[src/rtl/muldiv_sequencer.sv]
// Control sequencer for the HI/LO multiply/divide unit: launches the unit, waits for completion,
// writes HI/LO and signals done. Optional WAIT watchdog enabled by defining MULDIV_TIMEOUT_EN.
module muldiv_sequencer (
    input  logic       clk,
    input  logic       reset_in,
    input  logic       start,
    input  logic [1:0] op,
    input  logic       divisor_zero,
    input  logic       unit_done,
    output logic       busy,
    output logic       done,
    output logic       mult_control,
    output logic       DivOp,
    output logic       DivmOp,
    output logic       HI_reg_w,
    output logic       LO_reg_w,
    output logic       Mux_HILO,
    output logic       div_zero_exc,
    output logic       timeout_err
);

    typedef enum logic [2:0] {
        ST_IDLE,
        ST_LAUNCH,
        ST_WAIT,
        ST_WRITE,
        ST_DONE,
        ST_EXC,
        ST_TIMEOUT
    } state_t;

    typedef enum logic [1:0] {
        OP_MULT = 2'b00,
        OP_DIV  = 2'b01,
        OP_DIVM = 2'b10,
        OP_RSVD = 2'b11
    } op_t;

    state_t state, state_next;
    op_t    op_q, op_next;

    logic busy_d, done_d, mult_d, div_d, divm_d, hilo_w_d, mux_d, dze_d;
    logic hilo_w;

`ifdef MULDIV_TIMEOUT_EN
    logic [5:0] wd_cnt;
    logic       timeout_d;
`endif

    // NOTE: every variable gets a default before the case so no path leaves it unassigned,
    // which would otherwise infer a latch.
    always_comb begin
        state_next = state;
        op_next    = op_q;
        case (state)
            ST_IDLE: begin
                if (start && op != OP_RSVD) begin
                    if (op != OP_MULT && divisor_zero) begin
                        state_next = ST_EXC;
                    end else begin
                        state_next = ST_LAUNCH;
                        op_next    = op_t'(op);
                    end
                end
            end
            ST_LAUNCH: state_next = ST_WAIT;
            ST_WAIT: begin
                if (unit_done) begin
                    state_next = ST_WRITE;
`ifdef MULDIV_TIMEOUT_EN
                end else if (wd_cnt == 6'd63) begin
                    state_next = ST_TIMEOUT;
`endif
                end
            end
            ST_WRITE:   state_next = ST_DONE;
            ST_DONE:    state_next = ST_IDLE;
            ST_EXC:     state_next = ST_IDLE;
            ST_TIMEOUT: state_next = ST_IDLE;
            default:    state_next = ST_IDLE;
        endcase
    end

    // Outputs are decoded from the next state so the registered copies line up with the state.
    always_comb begin
        busy_d   = (state_next != ST_IDLE);
        mult_d   = (state_next == ST_LAUNCH) && (op_next == OP_MULT);
        div_d    = (state_next == ST_LAUNCH) && (op_next == OP_DIV);
        divm_d   = (state_next == ST_LAUNCH) && (op_next == OP_DIVM);
        hilo_w_d = (state_next == ST_WRITE);
        mux_d    = (state_next inside {ST_LAUNCH, ST_WAIT, ST_WRITE}) && (op_next != OP_MULT);
        done_d   = (state_next inside {ST_DONE, ST_EXC, ST_TIMEOUT});
        dze_d    = (state_next == ST_EXC);
`ifdef MULDIV_TIMEOUT_EN
        timeout_d = (state_next == ST_TIMEOUT);
`endif
    end

    // NOTE: state registers use non-blocking assignments so every flop samples pre-edge values.
    always_ff @(posedge clk) begin
        if (!reset_in) begin
            state        <= ST_IDLE;
            op_q         <= OP_MULT;
            busy         <= 1'b0;
            done         <= 1'b0;
            mult_control <= 1'b0;
            DivOp        <= 1'b0;
            DivmOp       <= 1'b0;
            hilo_w       <= 1'b0;
            Mux_HILO     <= 1'b0;
            div_zero_exc <= 1'b0;
        end else begin
            state        <= state_next;
            op_q         <= op_next;
            busy         <= busy_d;
            done         <= done_d;
            mult_control <= mult_d;
            DivOp        <= div_d;
            DivmOp       <= divm_d;
            hilo_w       <= hilo_w_d;
            Mux_HILO     <= mux_d;
            div_zero_exc <= dze_d;
        end
    end

    assign HI_reg_w = hilo_w;
    assign LO_reg_w = hilo_w;

`ifdef MULDIV_TIMEOUT_EN
    // Counter sits at zero outside WAIT, so it reads zero on the first WAIT cycle.
    always_ff @(posedge clk) begin
        if (!reset_in) begin
            wd_cnt      <= 6'd0;
            timeout_err <= 1'b0;
        end else begin
            wd_cnt      <= (state == ST_WAIT) ? wd_cnt + 6'd1 : 6'd0;
            timeout_err <= timeout_d;
        end
    end
`else
    assign timeout_err = 1'b0;
`endif

endmodule

[config.mk]
export PLATFORM = asap7
export DESIGN_NAME = muldiv_sequencer
export DESIGN_NICKNAME = d
export VERILOG_FILES = /design/src/rtl/muldiv_sequencer.sv
export SDC_FILE = /design/constraint.sdc
export NUM_CORES = 1
export LEC_CHECK = 0
export BUFFER_PORTS_ARGS = -buffer_cell BUFx2_ASAP7_75t_R
export CAP_MARGIN = 20
export CORE_MARGIN = 2.5
export CORE_UTILIZATION = 45
export CORNER = WC
export CTS_CLUSTER_SIZE = 20
export DETAILED_ROUTE_END_ITERATION = 16
export PLACE_DENSITY = 0.74
export SLEW_MARGIN = 20
export SYNTH_ARGS = -nofsm -noshare
export SYNTH_HDL_FRONTEND = slang
export SYNTH_SLANG_ARGS = --single-unit
export TNS_END_PERCENT = 50
[constraint.sdc]
# times in ps, capacitances in fF
create_clock -name clk -period 310 [get_ports clk]
set_clock_uncertainty 5 [all_clocks]
set_input_delay 46.5 -clock clk [delete_from_list [all_inputs] [get_ports clk]]
set_output_delay 46.5 -clock clk [all_outputs]
set_load 10 [all_outputs]
==> metrics, run 1 <==
critical path's largest stage delay between 80 and 90 ps; # rows 14; CP max-delay cell DFFHQNx1; critical path peak fanout 9; crit-path cells AND4x2 > BUFx2 > NAND3x1 > OA211x2; Setup WS pre-CTS roughly 3.7 ps; synthesized area 8.12 um^2; Final Hold Viols 0; Post-Synthesis Cells 60; postcts setup bufs 0; buffers added on ports 15; Post-Syn Nets 67; vias roughly 580; Reg clk slew, reported paths approximately 32 ps; total gr overflow 0; reg2reg end op_q[1]; number of cells on the worst reg-to-reg path 4; status complete, no violations; post-route setup slack ~14 ps; Num CTS Buffers 3; die area about 86 um^2; drt drc 0; htree depth 1; Hold Path End DivOp; share of cells above drive strength 1 0.487; area fraction of the dominant cell type after synthesis 0.431; largest net degree at the start of global routing 13; Starting Density 0.517; Final Wtd Congestion 0.473; Unique masters post-synth 24; WL M2 61 um; initial drt markers 0; final-stage net count 85; Hold Path Depth 2; CTS Sinks 12; Worst VDD drop between 2000 and 2500 uV; final WL between 150 and 200 um; crit path kind reg -> reg; number of vias per cell about 5.6; crit path DAT between 300 and 400 ps; Area growth syn-to-layout 22.6%; Largest regs op_q: 2 flops, state: 2 flops; CTS tree done; most frequent cells in the layout 21 x BUFx2, 14 x INVx1, 12 x DFFHQNx1, 4 x AND4x2, 3 x AND2x2; Lkg Pwr 120 nW; Hold WC Path Type in -> reg; Final setup viols 0; Max Root-Sink Buffers 2; Post-DP HPWL ~130 um; minimum clock period 296 ps; power density cells 8730 nW/um^2; slew of the pin with the lowest slew margin 98.8 ps; RSZ-0062 raised after global routing no; CP startpoint kind flip-flop; cell taking the most area after synthesis DFFHQNx1; antenna viol nets, final 0; DR WL M4 roughly 26 um; Critical Path End Type flip-flop; pins over their slew limit 0; worst path bufs/invs 1; WHS 20.0 ps; synthesis-stage register bit count 12; total track usage 0.0235; kind of cell adding the most delay to the critical path simple AND/OR/NAND/NOR gates; width of the die between 9 and 10 um; Ports 17; Core Region 15.7 um^2; syn_area_per_cell roughly 0.14 um^2; wire length on M3 approximately 60 um; first-pass GRT wire length about 240 um; count of yosys warnings during synthesis 1; fmax 3370 MHz; wire per inst approximately 1.5 um; max-cap violation count 0; chip height between 9 and 10 um; Ant. Diodes 0; root buf cell BUFx2; post-cts sizing count 1; CP Data Required Time approximately 360 ps; drt pass-1 iters 1; R2R setup slack about 14 ps; vias in the first global route between 400 and 500; r2r startpoint state[0]; # hold bufs at CTS 0; Slew headroom 0.691; Tcrit/Tclk final 0.956; worst skew pair latency 59 ps; register area share after synthesis 0.431; most common cell after layout, fill and taps aside BUFx2; main area contributors after synthesis DFFHQNx1 43%, INVx1 7.5%, BUFx6f 5.4%, AND4x2 4.3%, NAND3x1 3.9%; HP Start op[0]
[cell families after synthesis]
logic type / share of synthesized area
and+or+nand+nor: 0.232
other: 0.00539
xor gates and xnor gates: 0.0197
AOI/OAI and AO/OA: 0.154
buffers and inverters: 0.158
DFF: 0.431
[power by group]
| group | total (mW) | switching (mW) | internal (mW) |
|---|---|---|---|
| Combinational | 0.0263 | 0.0158 | 0.0104 |
| Sequential | 0.0420 | 0.00123 | 0.0407 |
| Clock | 0.0186 | 0.0109 | 0.00776 |
[area by class of cell]
type	count	area (um^2)
tap	28	0.816
clock buffer	3	0.219
inverter	14	0.612
fill	88	5.76
timing repair buffer	19	1.46
tie	1	0.0437
multi-input combinational	27	3.31
sequential	12	3.50
[cell usage after synthesis]
master / instances
NAND3x1: 2
TIELOx1: 1
XOR2x2: 1
OAI21x1: 1
AO21x1: 2
AND3x4: 1
OA31x2: 1
AND4x1: 3
DFFHQNx1: 12
BUFx6f: 3
AND2x4: 1
BUFx3: 1
AOI22x1: 1
BUFx2: 2
NAND2x1: 1
OA211x2: 2
AND4x2: 3
AND5x1: 1
OA21x2: 1
AND2x2: 3
AO32x1: 1
AND3x1: 1
INVx1: 14
AO33x2: 1
[worst max path at each step]
stage                     startpoint      end  slack [ps]  depth (start not counted)
final                       state[0]  op_q[1]          14                          4
after global routing            done     done           7                          3
after CTS                   state[0]  op_q[1]          -2                          4
after detailed placement    state[0]  op_q[1]           4                          4
after global placement      state[0]  op_q[0]           9                          4
after floorplan                 done  op_q[0]           4                          5
[worst reg2reg max path, delay by kind of cell (launching register included)]
| family | cells | stage delay (ps) |
|---|---|---|
| compound gates | 1 | 56 |
| buf+inv | 1 | 49 |
| flops | 1 | 85 |
| simple gates | 2 | 97 |
[routing by layer]
layer  part of all wire  vias up  track usage
M1                    -      228            -
M2                 0.39      303       0.0430
M3                 0.38       38       0.0334
M4                 0.16       13       0.0233
M5                0.063        0       0.0198
M6                    0        0            0
M7                    0        -            0
[per-stage QoR]
step	instances	TNS [ps]	cell area [um^2]	util	power, mW
floorplan	60	0	8.12	-	0.0661
global placement	101	0	9.65	0.614	0.0690
detailed placement	101	0	9.65	0.614	0.0693
CTS	104	-1.70	9.89	0.629	0.0869
global route	104	0	9.96	0.634	0.0900
finish	104	0	9.96	0.634	0.0870
Note: power is estimated with default switching activity, not from simulation.
==> run 2: changes to the inputs <==
==> constraint.sdc (replaced) <==
# times in ps, capacitances in fF
create_clock -name clk -period 260 [get_ports clk]
set_clock_uncertainty 5 [all_clocks]
set_input_delay 39 -clock clk [delete_from_list [all_inputs] [get_ports clk]]
set_output_delay 39 -clock clk [all_outputs]
set_load 2 [all_outputs]
==> run 2 against run 1 <==
Effect of this change: the flow now finishes with violations (setup timing); die area unchanged; first-iteration DRC count is 18 higher; core utilization increased by 2.3 points; global-route usage about the same; worst hold slack got worse by 8.7 ps; setup slack lost 39 ps; critical path type unchanged; sequential share of layout area is 1.2 points lower; critical endpoint is now op_q[0].
==> metrics, run 2 (synthesized netlist as in run 1, its figures left out) <==
vias in the first global route 579 (+18%); power density cells 9550 nW/um^2 (+9.4%); final non-filler cell area 10.3 um^2 (+3.7%); most common cell after layout, fill and taps aside BUFx2; Reg clk slew, reported paths 33 ps (+2 ps); die area 85.5 um^2 (unchanged); CTS tree done; Slew headroom 0.759 (+0.0678); setup TNS -126 ps (-126 ps); vias 565 (-2.9%); critical path's largest stage delay 86 ps (+2 ps); Multi-input gate area 3.31 um^2 (unchanged); number of cells on the worst reg-to-reg path 4 (unchanged); number of vias per cell 5.23 (-6.5%); root buf cell BUFx2; post-route setup slack -24.8 ps (-38.5 ps); final WL 160 um (+1.3%); initial drt markers 18 (+18); final-stage net count 89 (+4.7%); Starting Density 0.517 (unchanged); status finished with violations; worst skew pair latency 59 ps (about the same); drt drc 0 (unchanged); Ant. Diodes 0 (unchanged); minimum clock period 285 ps (-11.5 ps); first-pass GRT wire length 259 um (+8.4%); Critical Path End Type flip-flop; Worst VDD drop 2200 uV (-5.1%); Num CTS Buffers 3 (unchanged); Placed Area 9.80 um^2 (+1.5%); Area growth syn-to-layout 27.1%; fin cells 108 (+3.8%); most frequent cells in the layout 21 x BUFx2, 13 x INVx1, 12 x DFFHQNx1, 4 x AND4x2, 4 x BUFx3; share of cells above drive strength 1 0.525 (+0.0382); htree depth 1 (unchanged); critical path depth 4 (unchanged); r2r startpoint state[0]; max-cap violation count 0 (unchanged); crit-path cells AND4x2 > BUFx3 > NAND3x1 > OA211x2; wire per inst 1.48 um (-2.5%); Final Wtd Congestion 0.456 (-3.6%); Post-DP HPWL 135 um (+7.1%); critical path peak fanout 8 (-1); worst path bufs/invs 1 (unchanged); Lkg Pwr 128 nW (+6.2%); placed insts 103 (+2.0%); filler instances 78 (-11%); Final Hold Viols 0 (unchanged); crit path DAT 334 ps (-13 ps); slew of the pin with the lowest slew margin 77.1 ps (-21.7 ps); antenna viol nets, final 0 (unchanged); CTS Sinks 12 (unchanged); fmax 3510 MHz (+4.0%); Max Root-Sink Buffers 2 (unchanged); WHS 11.3 ps (-8.73 ps); width of the die 9.25 um (unchanged); reg2reg end op_q[0]; Hold WC Path Type in -> reg; R2R setup slack -25 ps (-39 ps); # rows 14 (unchanged); CP max-delay cell DFFHQNx1; CP startpoint kind flip-flop; buffers added on ports 15 (unchanged); crit path kind reg -> reg; Ports 17 (unchanged); register area 3.50 um^2 (unchanged); launch point of the worst path state[0]; crit path to op_q[0]; final core occ 0.657 (+0.0232); drt pass-1 iters 2 (+1); pins over their slew limit 0 (unchanged); failing checks setup timing; Tcrit/Tclk final 1.10 (+0.140); kind of cell adding the most delay to the critical path simple AND/OR/NAND/NOR gates; largest net degree at the start of global routing 10 (-3); total track usage 0.0236 (+0.0000838); CP Data Required Time 309 ps (-51 ps); Largest regs op_q: 2 flops, state: 2 flops; Core Region 15.7 um^2 (unchanged); Final setup viols 9 (+9); total gr overflow 0 (unchanged); RSZ-0062 raised after global routing yes; chip height 9.25 um (unchanged)
==> run 2: cell type report <==
| cell class | instances | share of cell area |
|---|---|---|
| clock buffer | 3 | 0.0212 |
| multi-input combinational | 27 | 0.321 |
| tap | 28 | 0.0791 |
| sequential | 12 | 0.339 |
| tie | 1 | 0.00424 |
| inverter | 14 | 0.0607 |
| timing repair buffer | 23 | 0.175 |
==> run 2: timing repair <==
action / 4_1_cts / 5_1_grt
endpoints found under the setup margin: 10 / 11
gates resized for setup: 7 / 1
setup buffers: 2 / 0
hold buffers: 0 / 0
pin swaps: 3 / 3
==> run 2: through the flow <==
| stage | total power [mW] | setup slack, ps |
|---|---|---|
| after floorplan | 0.0717 | -45.8 |
| after global placement | 0.0756 | -36.8 |
| after detailed placement | 0.0760 | -41.1 |
| after CTS | 0.0984 | -24.7 |
| after global routing | 0.101 | -30.1 |
| final | 0.0986 | -24.8 |
==> run 2: routing by layer <==
layer	GRT usage	vias up	routed length, um
M1	-	236	-
M2	0.0459	293	58
M3	0.0440	24	75
M4	0.0154	12	16
M5	0.0108	0	9
M6	0	0	0
M7	0	-	0
==> run 2: power breakdown <==
part	total [mW]	switching (mW)	internal [mW]	leakage [nW]
sequential	0.0501	0.00148	0.0485	31.7
combinational	0.0263	0.0122	0.0140	93.0
clock	0.0223	0.0130	0.00926	2.83
total	0.0986	0.0267	0.0718	128
==> run 2: how the worst min path moves through the flow <==
stage,from,endpoint,slack [ps],cells past startpoint
6_report,unit_done,HI_reg_w,11,2
5_1_grt,unit_done,HI_reg_w,12,2
4_1_cts,unit_done,HI_reg_w,12,2
3_5_place_dp,unit_done,HI_reg_w,80,2
3_3_place_gp,unit_done,HI_reg_w,79,2
2_1_floorplan,op[0],DivOp,41,1
